$ cat src/rtl/seq_control_unit_if.sv
// Handshake bundle between seq_control_unit and its instruction memory, ALU and data memory.
// master is the control unit side, slave is the environment side.
interface seq_control_unit_if #(
    parameter int XLEN = 16,
    parameter int PC_W = 8
);
    logic                   ins_req;
    logic                   ins_valid;
    logic [4+3*XLEN-1:0]    ins_in;
    logic [PC_W-1:0]        pc;

    logic                   alu_req;
    logic [2:0]             alu_operation;
    logic [XLEN-1:0]        alu_op1;
    logic [XLEN-1:0]        alu_op2;
    logic                   alu_done;
    logic [XLEN-1:0]        alu_res;

    logic                   mem_req;
    logic                   mem_we;
    logic [XLEN-1:0]        mem_addr;
    logic [XLEN-1:0]        mem_wdata;
    logic                   mem_ready;
    logic [XLEN-1:0]        mem_rdata;

    modport master (
        output ins_req, pc,
        output alu_req, alu_operation, alu_op1, alu_op2,
        output mem_req, mem_we, mem_addr, mem_wdata,
        input  ins_valid, ins_in,
        input  alu_done, alu_res,
        input  mem_ready, mem_rdata
    );

    modport slave (
        input  ins_req, pc,
        input  alu_req, alu_operation, alu_op1, alu_op2,
        input  mem_req, mem_we, mem_addr, mem_wdata,
        output ins_valid, ins_in,
        output alu_done, alu_res,
        output mem_ready, mem_rdata
    );
endinterface

$ cat src/rtl/seq_control_unit.sv
// Multi-cycle control unit: fetch/decode, NREGS x XLEN register file,
// ALU req/done and data memory req/ready sequencing.
module seq_control_unit #(
    parameter int XLEN  = 16,
    parameter int NREGS = 16,
    parameter int PC_W  = 8
) (
    input  logic                     clk,
    input  logic                     rst,
    input  logic                     enable,
    seq_control_unit_if.master       bus,
    input  logic [$clog2(NREGS)-1:0] dbg_raddr,
    output logic [XLEN-1:0]          dbg_rdata,
    output logic                     halted,
    output logic                     illegal
);
    localparam int RW = $clog2(NREGS);

    localparam logic [3:0] OP_NOP = 4'h0;
    localparam logic [3:0] OP_JMP = 4'h1;
    localparam logic [3:0] OP_ADD = 4'h2;
    localparam logic [3:0] OP_SUB = 4'h3;
    localparam logic [3:0] OP_MUL = 4'h4;
    localparam logic [3:0] OP_DIV = 4'h5;
    localparam logic [3:0] OP_BRE = 4'h6;
    localparam logic [3:0] OP_LD  = 4'h7;
    localparam logic [3:0] OP_ST  = 4'h8;
    localparam logic [3:0] OP_SET = 4'h9;
    localparam logic [3:0] OP_AND = 4'hA;
    localparam logic [3:0] OP_ORR = 4'hB;
    localparam logic [3:0] OP_XOR = 4'hC;
    localparam logic [3:0] OP_HLT = 4'hD;

    typedef enum logic [2:0] {
        S_FETCH,
        S_DECODE,
        S_EXEC_ALU,
        S_MEM_RD,
        S_MEM_WR,
        S_HALT
    } state_t;

    state_t            state_q, state_d;
    logic [3:0]        opc_q;
    logic [XLEN-1:0]   a_q, b_q, c_q;
    logic [PC_W-1:0]   pc_q, pc_d;
    logic [XLEN-1:0]   regs_q [NREGS];
    logic              halted_q;
    logic              illegal_q;

    logic              wr_en;
    logic [RW-1:0]     wr_idx;
    logic [XLEN-1:0]   wr_data;
    logic [RW-1:0]     ra, rb, rc;
    logic [XLEN-1:0]   rd_a, rd_b;
    logic              is_alu;
    logic              unused_fields;

    assign ra   = a_q[RW-1:0];
    assign rb   = b_q[RW-1:0];
    assign rc   = c_q[RW-1:0];
    assign rd_a = regs_q[ra];
    assign rd_b = regs_q[rb];

    // Only the low bits of a/c are consumed; upper bits are don't-care.
    assign unused_fields = ^{a_q, c_q};

    always_comb begin
        is_alu = 1'b0;
        bus.alu_operation = 3'd0;
        unique case (opc_q)
            OP_ADD: begin is_alu = 1'b1; bus.alu_operation = 3'd0; end
            OP_SUB: begin is_alu = 1'b1; bus.alu_operation = 3'd1; end
            OP_MUL: begin is_alu = 1'b1; bus.alu_operation = 3'd2; end
            OP_DIV: begin is_alu = 1'b1; bus.alu_operation = 3'd3; end
            OP_AND: begin is_alu = 1'b1; bus.alu_operation = 3'd4; end
            OP_ORR: begin is_alu = 1'b1; bus.alu_operation = 3'd5; end
            OP_XOR: begin is_alu = 1'b1; bus.alu_operation = 3'd6; end
            default: ;
        endcase
    end

    always_ff @(posedge clk) begin
        if (rst) begin
            state_q <= S_FETCH;
        end else if (enable) begin
            state_q <= state_d;
        end
    end

    always_comb begin
        state_d = state_q;
        unique case (state_q)
            S_FETCH: begin
                if (bus.ins_valid) state_d = S_DECODE;
            end
            S_DECODE: begin
                if (is_alu)                state_d = S_EXEC_ALU;
                else if (opc_q == OP_LD)   state_d = S_MEM_RD;
                else if (opc_q == OP_ST)   state_d = S_MEM_WR;
                else if (opc_q == OP_HLT)  state_d = S_HALT;
                else                       state_d = S_FETCH;
            end
            S_EXEC_ALU: begin
                if (bus.alu_done) state_d = S_FETCH;
            end
            S_MEM_RD, S_MEM_WR: begin
                if (bus.mem_ready) state_d = S_FETCH;
            end
            S_HALT: state_d = S_HALT;
            default: state_d = S_FETCH;
        endcase
    end

    // ins_req is masked while rst is held so no fetch is advertised in reset.
    always_comb begin
        bus.ins_req = 1'b0;
        bus.alu_req = 1'b0;
        bus.mem_req = 1'b0;
        bus.mem_we  = 1'b0;
        unique case (state_q)
            S_FETCH:    bus.ins_req = ~rst;
            S_EXEC_ALU: bus.alu_req = 1'b1;
            S_MEM_RD:   bus.mem_req = 1'b1;
            S_MEM_WR: begin
                bus.mem_req = 1'b1;
                bus.mem_we  = 1'b1;
            end
            default: ;
        endcase
    end

    always_comb begin
        pc_d    = pc_q;
        wr_en   = 1'b0;
        wr_idx  = rc;
        wr_data = bus.alu_res;
        unique case (state_q)
            S_DECODE: begin
                pc_d = pc_q + 1'b1;
                if (opc_q == OP_JMP) begin
                    pc_d = a_q[PC_W-1:0];
                end else if (opc_q == OP_BRE) begin
                    if (rd_a != '0) pc_d = b_q[PC_W-1:0];
                end else if (opc_q == OP_SET) begin
                    wr_en   = 1'b1;
                    wr_idx  = ra;
                    wr_data = b_q;
                end
            end
            S_EXEC_ALU: begin
                wr_en = bus.alu_done;
            end
            S_MEM_RD: begin
                wr_en   = bus.mem_ready;
                wr_data = bus.mem_rdata;
            end
            default: ;
        endcase
    end

    always_ff @(posedge clk) begin
        if (rst) begin
            pc_q      <= '0;
            opc_q     <= OP_NOP;
            a_q       <= '0;
            b_q       <= '0;
            c_q       <= '0;
            halted_q  <= 1'b0;
            illegal_q <= 1'b0;
            for (int i = 0; i < NREGS; i++) regs_q[i] <= '0;
        end else begin
            illegal_q <= 1'b0;
            if (enable) begin
                pc_q <= pc_d;
                if (state_q == S_FETCH && bus.ins_valid) begin
                    opc_q <= bus.ins_in[3*XLEN+3 -: 4];
                    a_q   <= bus.ins_in[3*XLEN-1 -: XLEN];
                    b_q   <= bus.ins_in[2*XLEN-1 -: XLEN];
                    c_q   <= bus.ins_in[XLEN-1:0];
                end
                if (state_q == S_DECODE && opc_q == OP_HLT) halted_q <= 1'b1;
                if (state_q == S_DECODE && opc_q[3:1] == 3'b111) illegal_q <= 1'b1;
                if (wr_en && wr_idx != '0) regs_q[wr_idx] <= wr_data;
            end
        end
    end

    assign bus.pc        = pc_q;
    assign bus.alu_op1   = rd_a;
    assign bus.alu_op2   = rd_b;
    assign bus.mem_addr  = rd_a;
    assign bus.mem_wdata = rd_b;
    assign dbg_rdata     = (dbg_raddr == '0) ? '0 : regs_q[dbg_raddr];
    assign halted        = halted_q;
    assign illegal       = illegal_q;
endmodule

$ cat src/flat_wrapper.sv
// flat-port wrapper written by rule: the top's interface ports become plain ports
module seq_control_unit_flat 
#(
    parameter int XLEN  = 16,
    parameter int NREGS = 16,
    parameter int PC_W  = 8
)
  (clk, rst, enable, dbg_raddr, dbg_rdata, halted, illegal, bus_ins_req, bus_pc, bus_alu_req, bus_alu_operation, bus_alu_op1, bus_alu_op2, bus_mem_req, bus_mem_we, bus_mem_addr, bus_mem_wdata, bus_ins_valid, bus_ins_in, bus_alu_done, bus_alu_res, bus_mem_ready, bus_mem_rdata);
  seq_control_unit_if #(.XLEN(XLEN), .PC_W(PC_W)) bus_i ();
  input  logic clk;
  input  logic rst;
  input  logic enable;
  input  logic [$clog2(NREGS)-1:0] dbg_raddr;
  output logic [XLEN-1:0] dbg_rdata;
  output logic halted;
  output logic illegal;
  output wire logic [$bits(bus_i.ins_req)-1:0] bus_ins_req;
  output wire logic [$bits(bus_i.pc)-1:0] bus_pc;
  output wire logic [$bits(bus_i.alu_req)-1:0] bus_alu_req;
  output wire logic [$bits(bus_i.alu_operation)-1:0] bus_alu_operation;
  output wire logic [$bits(bus_i.alu_op1)-1:0] bus_alu_op1;
  output wire logic [$bits(bus_i.alu_op2)-1:0] bus_alu_op2;
  output wire logic [$bits(bus_i.mem_req)-1:0] bus_mem_req;
  output wire logic [$bits(bus_i.mem_we)-1:0] bus_mem_we;
  output wire logic [$bits(bus_i.mem_addr)-1:0] bus_mem_addr;
  output wire logic [$bits(bus_i.mem_wdata)-1:0] bus_mem_wdata;
  input wire logic [$bits(bus_i.ins_valid)-1:0] bus_ins_valid;
  input wire logic [$bits(bus_i.ins_in)-1:0] bus_ins_in;
  input wire logic [$bits(bus_i.alu_done)-1:0] bus_alu_done;
  input wire logic [$bits(bus_i.alu_res)-1:0] bus_alu_res;
  input wire logic [$bits(bus_i.mem_ready)-1:0] bus_mem_ready;
  input wire logic [$bits(bus_i.mem_rdata)-1:0] bus_mem_rdata;
  assign bus_ins_req = bus_i.ins_req;
  assign bus_pc = bus_i.pc;
  assign bus_alu_req = bus_i.alu_req;
  assign bus_alu_operation = bus_i.alu_operation;
  assign bus_alu_op1 = bus_i.alu_op1;
  assign bus_alu_op2 = bus_i.alu_op2;
  assign bus_mem_req = bus_i.mem_req;
  assign bus_mem_we = bus_i.mem_we;
  assign bus_mem_addr = bus_i.mem_addr;
  assign bus_mem_wdata = bus_i.mem_wdata;
  assign bus_i.ins_valid = bus_ins_valid;
  assign bus_i.ins_in = bus_ins_in;
  assign bus_i.alu_done = bus_alu_done;
  assign bus_i.alu_res = bus_alu_res;
  assign bus_i.mem_ready = bus_mem_ready;
  assign bus_i.mem_rdata = bus_mem_rdata;
  seq_control_unit #(.XLEN(XLEN), .NREGS(NREGS), .PC_W(PC_W)) u_core (.clk(clk), .rst(rst), .enable(enable), .bus(bus_i), .dbg_raddr(dbg_raddr), .dbg_rdata(dbg_rdata), .halted(halted), .illegal(illegal));
endmodule
$ cat config.mk
export PLATFORM = asap7
export DESIGN_NAME = seq_control_unit_flat
export DESIGN_NICKNAME = d
export VERILOG_FILES = /design/src/rtl/seq_control_unit_if.sv /design/src/rtl/seq_control_unit.sv /design/src/flat_wrapper.sv
export SDC_FILE = /design/constraint.sdc
export NUM_CORES = 1
export LEC_CHECK = 0
export ABC_AREA = 1
export BUFFER_PORTS_ARGS = -buffer_cell BUFx4_ASAP7_75t_R
export CAP_MARGIN = 5
export CORE_MARGIN = 1
export CORE_UTILIZATION = 53
export CORNER = BC
export CTS_CLUSTER_DIAMETER = 15
export CTS_CLUSTER_SIZE = 20
export DETAILED_ROUTE_END_ITERATION = 6
export HOLD_SLACK_MARGIN = 2.0
export PLACE_DENSITY = 0.78
export SLEW_MARGIN = 10
export SYNTH_ARGS = -nofsm -noshare
export SYNTH_HDL_FRONTEND = slang
export SYNTH_SLANG_ARGS = --single-unit
$ cat constraint.sdc
# times in ps, capacitances in fF
create_clock -name clk -period 570 [get_ports clk]
set_input_delay 85.5 -clock clk [delete_from_list [all_inputs] [get_ports clk]]
set_output_delay 85.5 -clock clk [all_outputs]
set_load 2 [all_outputs]
==> results.sh, run 1 <==
export IMPL_yosys_warnings=1
export IMPL_grt_pass1_wl_mm=12.6
export IMPL_cts_resized_gates=0
export IMPL_syn_nets=2586
export IMPL_synth_top_cell_area_share_pct=29.3
export IMPL_firstDrtPassIters=4
export IMPL_syn_inst=2492
export IMPL_die_w_um=25.4
export IMPL_post_route_min_period_ps=508
export IMPL_place_gp_congestion=0.609
export IMPL_drtAntennaViolNets=0
export IMPL_hp_start="rst"
export IMPL_synth_cell_type_count=34
export IMPL_async_flop_share_pct=0
export IMPL_end_kind="output pin"
export IMPL_cts_setup_buffers=0
export IMPL_io_buffer_count=170
export IMPL_finalSetupTns_ps=0
export IMPL_synthFlopType="DFFHQNx1"
export IMPL_yosys_area_top_type="DFFHQNx1"
export IMPL_fin_crit_sh_pct=89.1
export IMPL_synth_most_common_cell="AO21x1"
export IMPL_dieArea_um2=647
export IMPL_hold_path_endpoint="u_core.bus.pc[5]"
export IMPL_wl_per_cell_um=3.36
export IMPL_syn_area_um2=291
export IMPL_cts_tree="built"
export IMPL_worstHoldPathCells=2
export IMPL_die_height_um=25.4
export IMPL_clk_pin_slew_worst_paths_ps=13
export IMPL_grtUsageTotal_pct=15.9
export IMPL_synthTopCellsByCount="AO21x1 (394), INVx1 (318), DFFHQNx1 (293)"
export IMPL_r2r_worst_path_cells=13
export IMPL_rr_endpoint="u_core.bus.pc[1]"
export IMPL_clock_fmax_mhz=1970
export IMPL_power_mw=1.98
export IMPL_core_um2=543
export IMPL_fin_worst_skew_ps=7.00
export IMPL_synth_seq_cells=293
export IMPL_grt_pass1_vias=21600
export IMPL_yosysSeqAreaShare_pct=29.3
export IMPL_cp_data_arrival_time_ps=423
export IMPL_final_max_slew_viol_count=0
export IMPL_worst_pin_slew_ps=306
export IMPL_finalHoldViolations=0
export IMPL_cp_max_fo=48
export IMPL_overflow=0
export IMPL_layout_drive_gt1_share_pct=18.9
export IMPL_dp_hpwl_mm=5.39
export IMPL_clockBufferDepth=3
export IMPL_rows=86
export IMPL_relSlewSlack_pct=4.42
export IMPL_antenna_cells=0
export IMPL_h_tree_depth=1
export IMPL_cap_violations=0
export IMPL_setup_viol=0
export IMPL_drc=0
export IMPL_drt_first_iter_violations=459
export IMPL_clock_latency_ps=69
export IMPL_via_count=24500
export IMPL_timing_worst_setup_path_type="register to output pin"
export IMPL_peakVddDrop_uv=2950
export IMPL_worst_ep_required_time_ps=485
export IMPL_rrSetupSlack_ps=103
export IMPL_grt_start_max_net_pins=128
export IMPL_grt_setup_unrepaired="no"
export IMPL_areaGrowthSynthToFinish_pct=4.06
export IMPL_cp_cell_sequence="INVx3 > BUFx3 > AOI21x1 > NAND2x1 > AOI21x1 > NAND2x1 > OAI21x1 > BUFx4"
export IMPL_viasPerCell=9.26
export IMPL_syn_area_per_cell_um2=0.117
export IMPL_nNetsFinal=2563
export IMPL_status="finished clean"
export IMPL_hp_class="input port to register"
export IMPL_cp_slowest_stage_delay_ps=88
export IMPL_wl_mm=8.89
export IMPL_fillCellCount=2757
export IMPL_cts_root_buffer="BUFx8"
export IMPL_hold_buffers=0
export IMPL_initial_core_util_pct=53.6
export IMPL_cts_made_buffers=18
export IMPL_cts_sinks=293
export IMPL_crit_slowest_cell="INVx3"
export IMPL_power_density_nw_per_um2=6520
export IMPL_cp_start_kind="register"
export IMPL_ioPinCount=191
export IMPL_synth_top_cells_by_area="DFFHQNx1 (29%), AO21x1 (12%), AO22x1 (11%), NAND2x1 (5.9%), OAI21x1 (5.8%)"
export IMPL_p_leak_nw=189
## cell families (layout without fill, tap and decap cells)
group / Yosys count / in the layout / share of synthesized area [%]
DFF: 293 / 293 / 29.3
buffers and inverters: 566 / 549 / 11.7
xor gates and xnor gates: 6 / 6 / 0.330
and+or+nand+nor: 503 / 503 / 15.2
AOI/OAI and AO/OA: 1124 / 1124 / 43.4
## layout make-up
cell class              instances  area (um2)  share of cell area, %
clock buffers                  25        6.09                   2.01
inverters                     325        14.4                   4.75
clock inverters                 1       0.117                 0.0385
multi-input cells            1633         172                   56.6
repair buffers                198        20.3                   6.69
well taps                     172        5.02                   1.66
flip-flops and latches        293        85.5                   28.2
## state kept, by name (all words and copies together), names as in the netlist, named ones only
name	flops
u_core.regs_q	240
u_core.b_q	16
u_core.a_q	8
u_core.bus.pc	8
u_core.c_q	4
u_core.opc_q	4
u_core.state_q	3
u_core.halted	1
u_core.illegal	1
## placed cells by master, fill, tap and decap left out, types with 3 or more instances in the layout
master / count
OAI22x1: 9
OA21x2: 87
NOR2x1: 169
AOI221x1: 21
BUFx8: 3
AOI211x1: 17
BUFx3: 20
AO32x1: 18
BUFx6f: 8
AND3x1: 47
BUFx16f: 16
AND2x2: 82
OA211x2: 54
BUFx4: 170
AO221x1: 44
NAND2x1: 196
AO22x1: 247
DFFHQNx1: 290
AO21x1: 394
AOI21x1: 89
INVx2: 6
XOR2x2: 5
OAI21x1: 144
BUFx2: 6
INVx1: 316
## layer usage
metal | track usage [%] | wire length, um
M2 | 34.6 | 2580
M3 | 33.5 | 4330
M4 | 5.02 | 1590
M5 | 4.04 | 359
M6 | 0 | 6
M7 | 0.139 | 9
## report_power, final
group / internal (mW) / total, mW / switching (mW)
logic: 0.242 / 0.582 / 0.340
clock network: 0.295 / 0.581 / 0.285
registers: 0.793 / 0.813 / 0.0195
total: 1.33 / 1.98 / 0.645
## worst max path at each step
stage               cells past startpoint  slack (ps)          from                to
detailed placement                     13         121      register  u_core.bus.pc[1]
finish                                  8          62      register   bus_alu_op1[13]
floorplan                               7         253  dbg_raddr[1]     dbg_rdata[12]
CTS                                     8          74      register    bus_alu_op1[7]
global placement                       13         126      register  u_core.bus.pc[3]
global route                            8          53      register   bus_alu_op1[13]
## critical path, delay by kind of cell (launching register included)
family,cells,cell delay [ps]
buffers and inverters,3,158
and+or+nand+nor,2,35
DFF,1,83
AOI/OAI and AO/OA,3,39
## metrics by stage
stage          setup WS [ps]  instance area [um2]  util, %  hold WS, ps  std cells
2_1_floorplan            253                  291        -         44.4       2492
3_3_place_gp             126                  297     54.7         45.6       2621
3_5_place_dp             121                  297     54.7         46.1       2621
4_1_cts                 73.8                  303     55.8         32.9       2647
5_1_grt                 53.2                  303     55.8         33.2       2647
6_report                62.0                  303     55.8         35.5       2647
(Power assumes the default switching activity.)
==> run 2: changes to the inputs <==
--- a/config.mk
+++ b/config.mk
@@ -22 +22,2 @@
 export SYNTH_SLANG_ARGS = --single-unit
+export TNS_END_PERCENT = 1
--- a/constraint.sdc
+++ b/constraint.sdc
@@ -4,2 +4,2 @@
 set_output_delay 85.5 -clock clk [all_outputs]
-set_load 2 [all_outputs]
+set_load 0.5 [all_outputs]
==> run 2 against run 1 <==
  * Final cell count decreased by 0.11%
  * Final area is essentially flat
  * Clock skew increased by 0.38 ps
  * Core utilization barely moved
  * Sequential cell count did not move
  * Critical endpoint is now bus_alu_op1[6]
==> results.sh, run 2 (synthesis results as in run 1) <==
export IMPL_status="finished clean"
export IMPL_initial_core_util_pct=53.6
export IMPL_internal_power_mw=1.33
export IMPL_die_height_um=25.4
export IMPL_grt_pass1_vias=21700
export IMPL_rrSetupSlack_ps=63
export IMPL_grt_setup_unrepaired="no"
export IMPL_cp_start_kind="register"
export IMPL_cap_violations=0
export IMPL_finalSetupTns_ps=0
export IMPL_io_buffer_count=170
export IMPL_most_common_layout_cells="AO21x1 (394), INVx1 (316), DFFHQNx1 (290)"
export IMPL_antenna_cells=0
export IMPL_die_w_um=25.4
export IMPL_dp_hpwl_mm=5.36
export IMPL_crit_path_frequent_cell="OAI21x1"
export IMPL_p_sw_uw=630
export IMPL_end_kind="output pin"
export IMPL_largest_registers="u_core.regs_q: 240 flops, u_core.b_q: 16 flops"
export IMPL_largest_register_ffs=240
export IMPL_finalHoldViolations=0
export IMPL_clock_fmax_mhz=1780
export IMPL_cts_made_buffers=18
export IMPL_h_tree_depth=1
export IMPL_core_um2=543
export IMPL_crit_slowest_cell="INVx3"
export IMPL_clockBufferDepth=3
export IMPL_timing_worst_setup_path_type="register to output pin"
export IMPL_switching_share_pct=32.1
export IMPL_viasPerCell=9.17
export IMPL_peakVddDrop_uv=2700
export IMPL_areaGrowthSynthToFinish_pct=4.00
export IMPL_layout_drive_gt1_share_pct=18.8
export IMPL_path_delay_family="buffers and inverters"
export IMPL_drc=0
export IMPL_p_seq_share_pct=41.5
export IMPL_power_mw=1.96
export IMPL_hold_buffers=0
export IMPL_wl_mm=8.86
export IMPL_hp_class="input port to register"
export IMPL_cts_root_buffer="BUFx8"
export IMPL_cts_sinks=293
export IMPL_grtUsageTotal_pct=16.0
export IMPL_cp_max_fo=57
export IMPL_place_gp_congestion=0.603
export IMPL_wl_m2_mm=2.56
export IMPL_fin_crit_sh_pct=98.8
export IMPL_clockPowerShare_pct=29.5
export IMPL_grt_pass1_wl_mm=12.7
export IMPL_overflow=0
export IMPL_cp_data_arrival_time_ps=477
export IMPL_wl_m4_mm=1.55
export IMPL_p_leak_nw=189
export IMPL_power_density_nw_per_um2=6470
export IMPL_drt_first_iter_violations=595
export IMPL_worst_pin_slew_ps=267
export IMPL_firstDrtPassIters=5
export IMPL_pwr_share_comb_pct=29.0
export IMPL_relSlewSlack_pct=16.6
export IMPL_timing_hold_ws_ps=37.1
export IMPL_clock_latency_ps=70
export IMPL_fillCellCount=2811
export IMPL_drtAntennaViolNets=0
export IMPL_cts_resized_gates=0
export IMPL_final_common_cell="AO21x1"
export IMPL_cp_slowest_stage_delay_ps=81
export IMPL_nNetsFinal=2561
export IMPL_via_count=24200
export IMPL_fin_worst_skew_ps=7.38
export IMPL_cts_tree="built"
export IMPL_final_max_slew_viol_count=0
export IMPL_worst_ep_required_time_ps=485
export IMPL_dieArea_um2=647
export IMPL_grt_start_max_net_pins=128
export IMPL_regMostFlops="u_core.regs_q"
export IMPL_clk_pin_slew_worst_paths_ps=15
export IMPL_post_route_min_period_ps=563
export IMPL_setup_viol=0
export IMPL_ioPinCount=191
export IMPL_rows=86
export IMPL_worst_path_buf_inv=3
export IMPL_wl_per_cell_um=3.35
export IMPL_cp_cell_sequence="INVx3 > BUFx3 > AO21x1 > OAI21x1 > NOR2x1 > OAI21x1 > BUFx4"
export IMPL_m3WireLength_mm=4.34
export IMPL_cts_setup_buffers=0
run 2: layer usage:
layer | vias up | track usage [%] | part of all wire, %
M7 | - | 0 | 0
M1 | 8541 | - | -
M3 | 2402 | 34.0 | 49
M6 | 0 | 0 | 0.10
M5 | 6 | 4.54 | 4.4
M2 | 13000 | 33.6 | 29
M4 | 336 | 5.63 | 18
run 2: layout make-up:
class	count	area, um2	area share, %
Clock buffer	24	6.02	1.99
Inverter	325	14.4	4.76
Clock inverter	1	0.117	0.0385
Multi-Input combinational cell	1633	172	56.7
Sequential cell	293	85.5	28.2
Timing Repair Buffer	196	20.1	6.65
Tap cell	172	5.02	1.66
run 2: through the flow:
step                      setup slack, ps  cell area (um2)  utilization [%]  cells
final                                7.11              303             55.8   2644
after global routing                 20.1              303             55.8   2644
after CTS                            53.5              303             55.8   2644
after detailed placement              115              297             54.6   2619
after global placement                117              297             54.6   2619
after floorplan                       258              291                -   2492
run 2: final timing paths:
path / startpoint / cells past startpoint / to
setup reg to reg: register / 13 / u_core.bus.pc[3]
hold / removal: rst / 2 / u_core.bus.pc[0]
hold reg to reg: u_core.bus.pc[7] / 2 / u_core.bus.pc[7]
setup / recovery: register / 7 / bus_alu_op1[6]
run 2: power groups by stage:
stage / sequential, mW / clock [mW] / combinational, mW
2_1_floorplan: 0.830 / 0 / 0.447
3_3_place_gp: 0.838 / 0 / 0.549
3_5_place_dp: 0.838 / 0 / 0.553
4_1_cts: 0.813 / 0.571 / 0.554
5_1_grt: 0.813 / 0.593 / 0.581
6_report: 0.812 / 0.578 / 0.568
==> run 3: changes to the inputs <==
- CELL_PAD_IN_SITES_DETAIL_PLACEMENT: default -> 2
- CELL_PAD_IN_SITES_GLOBAL_PLACEMENT: default -> 2
- CORE_UTILIZATION: 53 -> 42
- PLACE_DENSITY: 0.78 -> 0.92
==> run 3 against run 2 <==
  * First-iteration DRC count grew 2.4%
  * Sequential cell count unchanged
  * Critical path depth is 1 higher
  * Count of clock-buffer cells in the layout did not move
  * Clock power up 2%
  * Final area increased by 0.60%
  * Critical endpoint is now dbg_rdata[13]
  * Register-to-register slack better by 110 ps
  * Core utilization fell by 12 points
  * Clock skew fell by 0.076 ps
  * Combinational power up 3%
  * Global-route usage shrank 0.93 points
  * Non-clock buffer count shrank 1
==> results.sh, run 3 (synthesis results as in run 1) <==
export IMPL_status="finished clean"
export IMPL_setup_viol=0
export IMPL_grtUsageTotal_pct=15.1
export IMPL_viasPerCell=9.24
export IMPL_final_max_slew_viol_count=0
export IMPL_p_leak_nw=188
export IMPL_clockPowerShare_pct=29.7
export IMPL_clock_fmax_mhz=2070
export IMPL_power_density_nw_per_um2=6500
export IMPL_p_seq_share_pct=40.8
export IMPL_final_common_cell="AO21x1"
export IMPL_core_um2=689
export IMPL_final_util_pct=44.2
export IMPL_fin_crit_sh_pct=84.7
export IMPL_end_kind="output pin"
export IMPL_p_sw_uw=650
export IMPL_antenna_cells=0
export IMPL_cts_tree="built"
export IMPL_io_buffer_count=170
export IMPL_cts_resized_gates=0
export IMPL_layout_drive_gt1_share_pct=18.7
export IMPL_wl_mm=10.4
export IMPL_cts_setup_buffers=0
export IMPL_cp_data_arrival_time_ps=397
export IMPL_timing_worst_setup_path_type="input port to output pin"
export IMPL_drtAntennaViolNets=0
export IMPL_cp_start_kind="input port"
export IMPL_most_common_layout_cells="AO21x1 (394), INVx1 (316), DFFHQNx1 (290)"
export IMPL_worst_ep_required_time_ps=485
export IMPL_finalHoldViolations=0
export IMPL_wl_per_cell_um=3.83
export IMPL_cts_root_buffer="BUFx8"
export IMPL_areaGrowthSynthToFinish_pct=4.62
export IMPL_hold_buffers=0
export IMPL_grt_start_max_net_pins=128
export IMPL_dieArea_um2=803
export IMPL_grt_setup_unrepaired="no"
export IMPL_cap_violations=0
export IMPL_r2r_worst_path_cells=12
export IMPL_initial_core_util_pct=42.3
export IMPL_clock_latency_ps=71
export IMPL_rrSetupSlack_ps=178
export IMPL_cts_sinks=293
export IMPL_grt_pass1_vias=23400
export IMPL_fillCellCount=4437
export IMPL_switching_share_pct=32.9
export IMPL_overflow=0
export IMPL_drt_first_iter_violations=609
export IMPL_pwr_share_comb_pct=29.5
export IMPL_grt_pass1_wl_mm=14.6
export IMPL_relSlewSlack_pct=21.1
export IMPL_firstDrtPassIters=5
export IMPL_clockBufferDepth=3
export IMPL_via_count=25100
export IMPL_h_tree_depth=1
export IMPL_place_gp_congestion=0.585
export IMPL_drc=0
export IMPL_clk_pin_slew_worst_paths_ps=14
export IMPL_dp_hpwl_mm=6.25
export IMPL_ioPinCount=191
export IMPL_cts_made_buffers=18
export IMPL_finalSetupTns_ps=0
export IMPL_largest_register_ffs=240
export IMPL_worst_pin_slew_ps=252
export IMPL_die_height_um=28.3
export IMPL_internal_power_mw=1.33
export IMPL_fin_worst_skew_ps=7.30
export IMPL_die_w_um=28.3
export IMPL_worstHoldPathCells=2
export IMPL_cp_max_fo=44
export IMPL_regMostFlops="u_core.regs_q"
export IMPL_nNetsFinal=2560
export IMPL_largest_registers="u_core.regs_q: 240 flops, u_core.b_q: 16 flops"
export IMPL_peakVddDrop_uv=2540
export IMPL_hp_class="input port to register"
export IMPL_post_route_min_period_ps=483
export IMPL_rows=97
[run 3: critical path, stage by stage]
cell and delay [ps]:
BUFx4 34, NOR2x1 30, BUFx3 37, INVx1 58
OA211x2 34, NOR2x1 7, AO32x1 33, BUFx4 23
[run 3: worst paths after layout]
path / startpoint / endpoint
min: rst / u_core.bus.pc[5]
min reg2reg: u_core.bus.pc[7] / u_core.bus.pc[7]
max reg2reg: register / u_core.bus.pc[0]
max: dbg_raddr[1] / dbg_rdata[13]
[run 3: metal layers]
| metal | part of all wire [%] | vias to the layer above | global-route usage, % | routed length, um |
|---|---|---|---|---|
| M1 | - | 8539 | - | - |
| M2 | 33 | 14200 | 32.9 | 3440 |
| M3 | 50 | 2031 | 32.8 | 5230 |
| M4 | 13 | 283 | 4.01 | 1380 |
| M5 | 3.4 | 0 | 3.27 | 357 |
| M6 | 0 | 0 | 0 | 0 |
| M7 | 0 | - | 0 | 0 |
[run 3: cell type report]
class	count	area [um2]	area share (%)
inverter	325	14.4	4.73
timing repair buffer	195	19.9	6.53
clock inverter	1	0.117	0.0383
clock buffer	24	6.02	1.98
tap	243	7.09	2.33
sequential	293	85.5	28.1
multi-input combinational	1633	172	56.3
[run 3: per-stage QoR]
step	instances	hold WS, ps	area [um2]	total power [mW]	setup WS, ps
3_5_place_dp	2689	46.5	298	1.40	127
4_1_cts	2714	30.8	305	1.97	126
6_report	2714	35.4	305	1.98	87.1
3_3_place_gp	2689	45.2	298	1.40	128
2_1_floorplan	2492	44.4	291	1.28	258
5_1_grt	2714	32.8	305	2.01	110
[run 3: power by group through the flow]
stage	Sequential (mW)	Clock (mW)	Combinational (mW)
after floorplan	0.830	0	0.447
after global placement	0.834	0	0.564
after detailed placement	0.834	0	0.570
after CTS	0.809	0.585	0.572
after global routing	0.808	0.606	0.599
final	0.808	0.588	0.584
